<file path="config.mk">
export PLATFORM = ihp-sg13g2
export DESIGN_NAME = wb_stage
export DESIGN_NICKNAME = d
export VERILOG_FILES = /design/src/rtl/wb_stage.sv
export SDC_FILE = /design/constraint.sdc
export NUM_CORES = 1
export LEC_CHECK = 0
export BUFFER_PORTS_ARGS = -buffer_cell sg13g2_buf_4
export CORE_ASPECT_RATIO = 2
export CORE_UTILIZATION = 50
export CTS_CLUSTER_DIAMETER = 120
export DETAILED_ROUTE_END_ITERATION = 10
export GPL_ROUTABILITY_DRIVEN = 0
export GPL_TIMING_DRIVEN = 0
export PLACE_DENSITY = 0.83
export SLEW_MARGIN = 0
export SYNTH_ARGS = -nofsm -noshare
export SYNTH_HDL_FRONTEND = slang
export SYNTH_SLANG_ARGS = --single-unit
</file>
<file path="constraint.sdc">
create_clock -name clk -period 3.36 [get_ports clk]
set_input_delay 0.336 -clock clk [delete_from_list [all_inputs] [get_ports clk]]
set_output_delay 0.336 -clock clk [all_outputs]
set_load 0.01 [all_outputs]
</file>
<file path="src/rtl/wb_stage.sv">
// wb_stage - write-back stage: regfile write port, HI/LO registers, one-entry bypass, retire counter.
module wb_stage #(
  parameter int PC_BITS   = 32,
  parameter int IR_BITS   = 32,
  parameter int DATA_BITS = 32
) (
  input  logic                 clk,
  input  logic                 rst,
  input  logic                 wb_en,
  input  logic [PC_BITS-1:0]   pc_in,
  input  logic [IR_BITS-1:0]   ir_in,
  input  logic                 jal,
  input  logic                 mem_to_reg,
  input  logic                 reg_write,
  input  logic                 write_rd,
  input  logic [1:0]           extr_word,
  input  logic                 extr_signed,
  input  logic                 to_lh,
  input  logic [1:0]           lh_to_reg,
  input  logic [DATA_BITS-1:0] alu_out,
  input  logic [DATA_BITS-1:0] mem_out,
  input  logic [DATA_BITS-1:0] lo_in,
  input  logic [DATA_BITS-1:0] hi_in,
  output logic                 rf_we,
  output logic [4:0]           rf_waddr,
  output logic [DATA_BITS-1:0] rf_wdata,
  output logic [DATA_BITS-1:0] hi_q,
  output logic [DATA_BITS-1:0] lo_q,
  output logic                 fwd_valid,
  output logic [4:0]           fwd_addr,
  output logic [DATA_BITS-1:0] fwd_data,
  output logic [31:0]          retired_cnt
);

  logic                 live;
  logic [1:0]           off;
  logic [7:0]           byte_sel;
  logic [15:0]          half_sel;
  logic [DATA_BITS-1:0] load_data;
  logic [DATA_BITS-1:0] link_data;

  assign live      = wb_en & (ir_in != '0);
  assign off       = alu_out[1:0];
  assign link_data = DATA_BITS'(pc_in + PC_BITS'(4));

  always_comb begin
    rf_waddr = 5'd31;
    if (!jal) begin
      rf_waddr = write_rd ? ir_in[15:11] : ir_in[20:16];
    end
  end

  always_comb begin
    byte_sel = mem_out[8*off +: 8];
    half_sel = off[1] ? mem_out[31:16] : mem_out[15:0];
    case (extr_word)
      2'b01:   load_data = {{(DATA_BITS-8){byte_sel[7] & extr_signed}}, byte_sel};
      2'b10:   load_data = {{(DATA_BITS-16){half_sel[15] & extr_signed}}, half_sel};
      default: load_data = mem_out;
    endcase
  end

  // HI/LO reads see the pre-update registers, so a combined to_lh + move returns the old value.
  always_comb begin
    rf_wdata = alu_out;
    if (jal)                     rf_wdata = link_data;
    else if (lh_to_reg == 2'b01) rf_wdata = lo_q;
    else if (lh_to_reg == 2'b10) rf_wdata = hi_q;
    else if (mem_to_reg)         rf_wdata = load_data;
  end

  assign rf_we = live & (reg_write | jal) & (rf_waddr != 5'd0);

  always_ff @(posedge clk or posedge rst) begin
    if (rst) begin
      hi_q        <= '0;
      lo_q        <= '0;
      fwd_valid   <= 1'b0;
      fwd_addr    <= 5'd0;
      fwd_data    <= '0;
      retired_cnt <= 32'd0;
    end else if (live) begin
      retired_cnt <= retired_cnt + 32'd1;
      if (to_lh) begin
        hi_q <= hi_in;
        lo_q <= lo_in;
      end
      if (rf_we) begin
        fwd_valid <= 1'b1;
        fwd_addr  <= rf_waddr;
        fwd_data  <= rf_wdata;
      end
    end
  end

endmodule

</file>
* After elaboration in Yosys (flattened, before gate mapping)
Index checks and enable logic that the tools add are counted.
Word-level totals: logic and storage cells 31, output and inout port bits 172, bits of input ports 205, bits in registers 134
Cells by class: reductions and logical operators 4, eq/ne operators 4, bitwise gates (word level) 6, $add $sub $neg 2, muxes and demuxes 8, shift operators 1
Operator list (count):
- 2-to-1 mux 32 bit | 4
- case mux 32 bit (2 select lines) | 1
- adder 32 x 1 -> 32 bit, second input constant | 1
- adder 32 x 3 -> 32 bit, second input constant | 1
- nonzero test 32 bit | 1
- variable part select 32 x 6 -> 8 bit | 1
- 2-to-1 mux 16 bit | 1
- 2-to-1 mux 5 bit | 2
- bitwise AND 1 bit | 5
- nonzero test 5 bit | 1
- equality test 2 x 1 -> 1 bit, second input constant | 2
- equality test 2 bit, second input constant | 2
- AND reduction 2 bit | 2
- bitwise OR 1 bit | 1

* Logic depth before layout (Yosys ltp)
Gate-level depths: netlist of the first run.
word-level depth 7, mapped depth 9, mapped depth without buffers 6

* Worst setup path after synthesis of the first run
OpenSTA, ideal clock, no wires.
path type input -> output, start point input port pc_in[10], end point output port rf_wdata[29], slack 1.684 ns, stages 8, arrival time 1.340 ns, data required time 3.024 ns, buffers on the path 2, cells stage by stage nand4_1 -> buf_2 -> or4_1 -> buf_4 -> nor4_2 -> xor2_1 -> a21oi_1 -> a21oi_1
Between the ends: longest elaborated chain between the ends 2
RTL lines:
- start, declared | RTL line 10 | input logic [PC_BITS-1:0] pc_in,
- adder 32 x 3 -> 32 bit | RTL line 44 | assign link_data = DATA_BITS'(pc_in + PC_BITS'(4));
- 2-to-1 mux 32 bit | RTL line 66 | if (jal) rf_wdata = link_data;
- end, declared | RTL line 26 | output logic [DATA_BITS-1:0] rf_wdata,
Every way passes these cells.

* Final worst setup path of the first run
start point input port extr_word[1], end point output port rf_wdata[25]
Between the ends: longest elaborated chain between the ends 6, elaborated cells between the ends (all ways) 7, classes of those cells 2 x eq/ne; 5 x mux
RTL lines:
- start, declared | RTL line 16 | input logic [1:0] extr_word,
- equality test 2 bit / equality test 2 x 1 -> 1 bit (equally long branches) | RTL line 56 | case (extr_word)
- case mux 32 bit (2 select lines) * | RTL line 56
- 2-to-1 mux 32 bit * | RTL line 69 | else if (mem_to_reg) rf_wdata = load_data;
- 2-to-1 mux 32 bit * | RTL line 68 | else if (lh_to_reg == 2'b10) rf_wdata = hi_q;
- 2-to-1 mux 32 bit * | RTL line 67 | else if (lh_to_reg == 2'b01) rf_wdata = lo_q;
- 2-to-1 mux 32 bit * | RTL line 66
Mark *: on every way between the ends. The rest lies on a longest branch, timed or not.

==> results of run 1 <==
## critical path, cell delays in order
cell and delay, ns:
buf_4 0.07, buf_4 0.09, buf_1 0.18, xnor2_1 0.36, buf_2 0.21, buf_1 0.24
a22oi_1 0.11, a221oi_1 0.33, buf_4 0.20
## registers in the layout (all words and copies together) (netlist names)
signal       count
lo_q            32
retired_cnt     32
fwd_valid        1
fwd_data        32
hi_q            32
fwd_addr         5
## placed cells by master, fill, tap and decap left out, types with 2 or more instances in the layout
master,count
xor2_1,24
buf_4,383
nand2_1,66
nor2b_1,10
nor3_1,15
o21ai_1,76
mux2_1,83
or3_1,3
buf_1,94
buf_8,38
a22oi_1,39
or4_1,2
nand3b_1,3
nand4_1,12
a21o_1,15
nor2_1,44
and4_1,5
inv_1,45
nand2b_1,18
xnor2_1,35
a221oi_1,24
and2_1,8
or2_1,12
dfrbpq_1,134
buf_2,15
nand3_1,30
buf_16,16
nor4_2,8
and3_1,10
a21oi_1,42
nor4_1,16
## through the flow
stage | instances | power [mW] | util
after detailed placement | 1276 | 3.61 | 0.724
after global placement | 1209 | 3.58 | 0.706
after global routing | 1331 | 5.83 | 0.779
after floorplan | 837 | 2.95 | -
final | 1331 | 5.66 | 0.779
after CTS | 1331 | 5.65 | 0.779
## layer usage
layer,routed length (µm),up-vias,GRT usage
Metal1,-,4090,-
Metal2,24100,4009,0.396
Metal3,21700,483,0.232
Metal4,5440,13,0.0368
Metal5,52,-,0
## kinds of logic after synthesis
group / after synthesis / share of synthesized area
compound gates: 197 / 0.143
simple gates: 265 / 0.172
xor+xnor: 59 / 0.0599
buf+inv: 98 / 0.0580
flops: 134 / 0.459
mux: 84 / 0.108
## worst paths after layout
kind	slack, ns	cells after the start	startpoint	endpoint
max	0.90	9	extr_word[1]	rf_wdata[25]
min	0.12	3	hi_in[2]	hi_q[2]$_DFFE_PP0P_
max reg2reg	1.85	7	retired_cnt[2]$_DFFE_PP0P_	retired_cnt[31]$_DFFE_PP0P_
min reg2reg	0.28	1	retired_cnt[31]$_DFFE_PP0P_	retired_cnt[31]$_DFFE_PP0P_
max in group asynchronous	1.97	7	rst	lo_q[6]$_DFFE_PP0P_
min in group asynchronous	0.53	4	rst	fwd_data[9]$_DFFE_PP0P_
## power groups by stage
stage | Sequential (mW) | Clock [mW] | Combinational (mW)
finish | 2.57 | 2.05 | 1.04
global route | 2.59 | 2.14 | 1.10
CTS | 2.57 | 2.05 | 1.04
detailed placement | 2.58 | 0 | 1.03
global placement | 2.59 | 0 | 0.985
floorplan | 2.60 | 0 | 0.353
## layout make-up
cell class                      count  area (µm²)
Sequential cell                   134        6560
Multi-Input combinational cell    605        6910
Inverter                           40         220
Clock inverter                      6        32.7
Timing Repair Buffer              439        5890
Buffer                             58         610
Clock buffer                       49        1500
Fill cell                        1155        6170
==> results.toml, run 1 <==
[worst_setup_path]
crit_fanout = 8
criticalPathCategory = "in -> out"
required_ns = 3.02
worstPathArrival_ns = 2.12
worstSetupStartpointType = "primary input"
critPathCaptureType = "output pin"

[place]
hpwl_um = 42700
portBuffers = 372
place_area_um2 = 20200
pre_cts_slack_ns = 0.972

[sta]
period_needed_ns = 2.46
period_share = 0.732
hold_violations = 0
maxSlewViolCount = 0
rsz0062_at_grt = "no"
drv_fanout = 1
timing.fmax_mhz = 406
fin_skew_ns = 0.0134
holdWs_ns = 0.125
fin_setup_tns_ns = 0
setup_violations = 0
setup_ws_ns = 0.899
slew_headroom = 0.854
timing_worst_slew_pin_value_ns = 0.366

[status]
status = "finished, violations left"
violations = "fanout limit"

[pwr]
power.switching_mw = 1.23
powerDensity_nw_per_um2 = 260
p_sw_frac = 0.217
clkPwrFrac = 0.362
combPwrFrac = 0.184
ir_drop_mv = 7.77
p_int_mw = 4.43
pwr-share-seq = 0.454
p_leak_nw = 598

[floorplan]
tap_cells = 0
die_width_um = 155
initial_core_util = 0.513
die_h_um = 274
coreArea_um2 = 27900
rows = 62
die_area_um2 = 42400
io_pins = 377

[synth]
synth_fp_nets = 1042
yosys_warnings = 1
syn_area_um2 = 14300
synth.most_common_cell = "dfrbpq_1"
ys.flop_type = "dfrbpq_1"
ys_top_cells_by_area = "dfrbpq_1, mux2_1, o21ai_1, xnor2_1, nand2_1"
ys_ff_latch = 134
netlist_instances = 837
syn_avg_cell_area_um2 = 17.1
synth_top_area_cell = "dfrbpq_1"
yosysSeqAreaShare = 0.459
synth_top_area_frac = 0.459
yosys-top-cells-count = "dfrbpq_1, mux2_1, o21ai_1"
synth_cell_types = 36

[final_layout]
antennaDiodeCount = 0
stdcell_area_um2 = 21700
final_nets = 1532
drive_above_1_share = 0.349
syn2layout_area_growth_pct = 51.9

[grt]
grt_max_degree = 17
antenna_found_initial = 0
track_usage = 0.161
grt_first_pass_wirelength_um = 72500
overflow = 0
first_global_vias = 8590

[route]
wirelength_um = 51400
vias = 8595
drt_iter0_drc = 796
ant_nets = 0
remaining_drc_errors = 0
via_per_inst = 6.46
drt_pass1_iterations = 5
routedWlPerCell_um = 38.6

[clock_tree]
cts_tree = "built"
clock-sinks = 134
root_buffer = "buf_8"
cts_buffer_depth = 3
cts_resized = 0
clk_latency_ns = 0.38
htree_levels = 5
numCtsBuffers = 49
hold_buffers = 0
post-cts-setup-buffers = 0
path_clk_slew_ns = 0.03

[min_path]
holdCritPathClass = "in -> reg"

[job]
cap_violations = 0
Note: power is estimated with default switching activity, not from simulation.
==> inputs of run 2 (changes only) <==
==> constraint.sdc (replaced) <==
create_clock -name clk -period 2.51 [get_ports clk]
set_input_delay 0.251 -clock clk [delete_from_list [all_inputs] [get_ports clk]]
set_output_delay 0.251 -clock clk [all_outputs]
set_load 0.01 [all_outputs]
==> results.toml, run 2 (synthesis gave the netlist of run 1 again) <==
[grt]
antenna_found_initial = 0
grt_first_pass_wirelength_um = 73100
grt_max_degree = 17
overflow = 0
track_usage = 0.162
first_global_vias = 8610

[sta]
setup_violations = 0
drv_fanout = 1
timing.fmax_mhz = 442
hold_violations = 0
period_needed_ns = 2.26
fin_setup_tns_ns = 0
period_share = 0.902
rsz0062_at_grt = "no"
slew_headroom = 0.858
timing_worst_slew_pin_value_ns = 0.356
fin_skew_ns = 0.0138
maxSlewViolCount = 0

[floorplan]
die_area_um2 = 42400
initial_core_util = 0.513
io_pins = 377
die_h_um = 274
tap_cells = 0
coreArea_um2 = 27900
die_width_um = 155
rows = 62

[route]
wirelength_um = 51800
drt_iter0_drc = 949
remaining_drc_errors = 0
ant_nets = 0
via_per_inst = 6.61
vias = 8788
drt_pass1_iterations = 5
routedWlPerCell_um = 38.9

[worst_setup_path]
reg2regPathDepth = 6
r2r_slack_ns = 0.93
r2r-start = "retired_cnt[15]$_DFFE_PP0P_"
required_ns = 2.26
worstSetupStartpointType = "primary input"
critPathCaptureType = "output pin"
worstPathArrival_ns = 2.01
crit_fanout = 8
criticalPathCategory = "in -> out"
rr_endpoint = "retired_cnt[31]$_DFFE_PP0P_"
crit_path_start = "jal"

[pwr]
power.switching_mw = 1.63
p_leak_nw = 609
p_sw_frac = 0.216
powerDensity_nw_per_um2 = 348
pwr-share-seq = 0.455
combPwrFrac = 0.185
clkPwrFrac = 0.360
p_int_mw = 5.93
ir_drop_mv = 10.0

[clock_tree]
root_buffer = "buf_8"
post-cts-setup-buffers = 0
path_clk_slew_ns = 0.03
clock-sinks = 134
numCtsBuffers = 49
htree_levels = 5
cts_tree = "built"
cts_buffer_depth = 3
cts_resized = 0
hold_buffers = 0
clk_latency_ns = 0.38

[final_layout]
drive_above_1_share = 0.350
final_nets = 1531
syn2layout_area_growth_pct = 51.9
antennaDiodeCount = 0
layout.cells.non_filler = 1330
nFillCells = 1105
post-route-util = 0.779
layout_commonest_cell = "buf_4"
final_cell_mix = "buf_4, dfrbpq_1, buf_1"

[min_path]
whs_path_depth = 3
hold_path_end = "hi_q[2]$_DFFE_PP0P_"
holdCritPathClass = "in -> reg"
min_from = "hi_in[2]"

[status]
status = "finished, violations left"
violations = "fanout limit"

[place]
dpl.cell_count = 1275
hpwl_um = 42500
portBuffers = 372

[job]
cap_violations = 0
run 2: changes by cell type in the layout (fill, tap and decap cells not counted):
cell and delta:
buf_1 -1, inv_1 -1, inv_2 +1
run 2: per-layer routing:
| metal | wire [µm] | global-route usage | part of all wire |
|---|---|---|---|
| Metal2 | 24400 | 0.400 | 0.47 |
| Metal3 | 21900 | 0.235 | 0.42 |
| Metal4 | 5410 | 0.0315 | 0.10 |
| Metal5 | 48 | 0 | 0.00093 |
run 2: layout make-up:
type,instances,area [µm²],area share
Multi-Input combinational cell,605,6910,0.318
Sequential cell,134,6560,0.302
Timing Repair Buffer,438,5880,0.271
Clock buffer,49,1500,0.0693
Buffer,58,610,0.0281
Inverter,40,221,0.0102
Clock inverter,6,32.7,0.00150
run 2: worst max-delay path by stage:
| stage | end | slack, ns | depth (start not counted) |
|---|---|---|---|
| 2_1_floorplan | fwd_addr[0]$_DFFE_PP0P_ | 0.88 | 1 |
| 3_3_place_gp | fwd_data[20]$_DFFE_PP0P_ | 0.37 | 2 |
| 3_5_place_dp | fwd_data[12]$_DFFE_PP0P_ | 0.28 | 13 |
| 4_1_cts | rf_wdata[9] | 0.26 | 10 |
| 5_1_grt | rf_wdata[9] | 0.14 | 10 |
| 6_report | rf_wdata[9] | 0.25 | 10 |
run 2: critical path, cell delays in order:
cell,delay [ns]
buf_4,0.08
buf_1,0.12
buf_1,0.21
buf_1,0.20
buf_1,0.28
buf_1,0.20
buf_1,0.21
a21oi_1,0.10
a21oi_1,0.19
buf_4,0.16
run 2: through the flow:
stage / instance area, µm² / hold slack, ns / worst slack (ns) / total power [mW]
global route: 21700 / 0.0129 / 0.139 / 7.78
global placement: 19700 / 0.274 / 0.375 / 4.77
detailed placement: 20200 / 0.280 / 0.280 / 4.83
finish: 21700 / 0.0398 / 0.246 / 7.56
CTS: 21700 / 0.0127 / 0.260 / 7.55
floorplan: 14300 / 0.286 / 0.880 / 3.94
run 2: power groups by stage:
stage | Combinational (mW) | Sequential (mW) | Clock [mW]
after floorplan | 0.472 | 3.46 | 0
after global placement | 1.32 | 3.45 | 0
after detailed placement | 1.38 | 3.45 | 0
after CTS | 1.39 | 3.43 | 2.72
after global routing | 1.48 | 3.46 | 2.84
final | 1.40 | 3.44 | 2.73
==> inputs of run 3 (changes only) <==
--- a/config.mk
+++ b/config.mk
@@ -12,7 +12,9 @@
 export DETAILED_ROUTE_END_ITERATION = 10
 export GPL_ROUTABILITY_DRIVEN = 0
 export GPL_TIMING_DRIVEN = 0
+export HOLD_SLACK_MARGIN = 0.06
 export PLACE_DENSITY = 0.83
+export SETUP_SLACK_MARGIN = 0.3
 export SLEW_MARGIN = 0
 export SYNTH_ARGS = -nofsm -noshare
 export SYNTH_HDL_FRONTEND = slang
==> results.toml, run 3 (synthesis gave the netlist of run 1 again) <==
[final_layout]
stdcell_area_um2 = 22600
nFillCells = 947
drive_above_1_share = 0.341
layout.cells.non_filler = 1385
post-route-util = 0.809
syn2layout_area_growth_pct = 57.8
final_nets = 1586
layout_commonest_cell = "buf_4"
final-seq-area_um2 = 6560
multi_input_area_um2 = 6910
antennaDiodeCount = 0
final_cell_mix = "buf_4, dfrbpq_1, buf_1"

[clock_tree]
clk_latency_ns = 0.38
htree_levels = 5
clock-sinks = 134
numCtsBuffers = 49
cts_buffer_depth = 3
root_buffer = "buf_8"
cts_tree = "built"
path_clk_slew_ns = 0.03

[route]
drt_pass1_iterations = 5
drt_iter0_drc = 1064
metal4WireLength_um = 8150
remaining_drc_errors = 0
via_per_inst = 6.86
wirelength_um = 56800
ant_nets = 0
wl_metal3_um = 23200
vias = 9495
routedWlPerCell_um = 41.0
wl_metal2_um = 25300

[floorplan]
tap_cells = 0
io_pins = 377
die_area_um2 = 42400
initial_core_util = 0.513
coreArea_um2 = 27900
die_h_um = 274
rows = 62
die_width_um = 155

[worst_setup_path]
criticalPathCategory = "in -> out"
rr_endpoint = "retired_cnt[31]$_DFFE_PP0P_"
worstPathArrival_ns = 1.91
critPathCaptureType = "output pin"
reg2regPathDepth = 7
required_ns = 2.26
r2r_slack_ns = 0.92
crit_fanout = 8
worstSetupStartpointType = "primary input"
r2r-start = "retired_cnt[2]$_DFFE_PP0P_"

[grt]
track_usage = 0.177
grt_max_degree = 17
grt_first_pass_wirelength_um = 80100
first_global_vias = 9273
overflow = 0
antenna_found_initial = 0

[status]
violations = "fanout limit"
status = "finished, violations left"

[place]
portBuffers = 372
dpl.cell_count = 1275
place_area_um2 = 20200
hpwl_um = 42500

[pwr]
p_leak_nw = 592
total_power_mw = 7.70
powerDensity_nw_per_um2 = 341
ir_drop_mv = 10.1

[sta]
maxSlewViolCount = 0
setup_violations = 0
period_needed_ns = 2.16
slew_headroom = 0.861
fin_setup_tns_ns = 0
rsz0062_at_grt = "yes"
period_share = 0.859
timing.fmax_mhz = 464
drv_fanout = 1
hold_violations = 0
timing_worst_slew_pin_value_ns = 0.349
fin_skew_ns = 0.0125

[min_path]
hold_path_end = "hi_q[10]$_DFFE_PP0P_"
min_from = "hi_in[10]"
holdCritPathClass = "in -> reg"
whs_path_depth = 2

[job]
cap_violations = 0
## run 3: layout make-up
cell class | count | area share
multi-input combinational | 605 | 0.306
timing repair buffer | 493 | 0.298
sequential | 134 | 0.291
clock buffer | 49 | 0.0666
buffer | 58 | 0.0270
inverter | 40 | 0.00981
clock inverter | 6 | 0.00145
## run 3: worst max-delay path, stage by stage
cell	delay [ns]
buf_4	0.07
xnor2_1	0.23
nand2_2	0.17
buf_1	0.19
buf_1	0.29
nor2_1	0.10
nor3_1	0.27
a22oi_1	0.17
inv_1	0.06
buf_4	0.10
## run 3: stage by stage
step	hold WS, ns	setup WS (ns)
floorplan	0.286	0.880
global placement	0.274	0.375
detailed placement	0.280	0.280
CTS	0.0602	0.354
global route	0.0603	0.296
finish	0.0850	0.353
## run 3: worst max-delay path by stage
stage                       startpoint                  endpoint  slack (ns)
after global placement             rst  fwd_data[20]$_DFFE_PP0P_        0.37
after CTS                          jal               rf_wdata[9]        0.35
after floorplan                    rst   fwd_addr[0]$_DFFE_PP0P_        0.88
after detailed placement      write_rd  fwd_data[12]$_DFFE_PP0P_        0.28
after global routing               jal              rf_wdata[15]        0.30
final                     lh_to_reg[0]              rf_wdata[11]        0.35
## run 3: layer usage
metal   global-route usage  vias to the layer above  share of wire
Metal2               0.432                     4444           0.45
Metal3               0.249                      810           0.41
Metal5                   0                        -         0.0020
Metal1                   -                     4209              -
Metal4              0.0530                       32           0.14
## run 3: power breakdown
part / internal [mW] / switching, mW
combinational: 0.823 / 0.670
clock: 1.90 / 0.862
sequential: 3.26 / 0.193
total: 5.98 / 1.73
## run 3: repair_timing
action                                 in CTS  in global routing
hold buffers                               48                  1
setup buffers                               3                  3
endpoints found under the hold margin      48                  1
gates resized for setup                     1                  3
pin swaps                                   2                  2
setup endpoints to repair                   2                  8
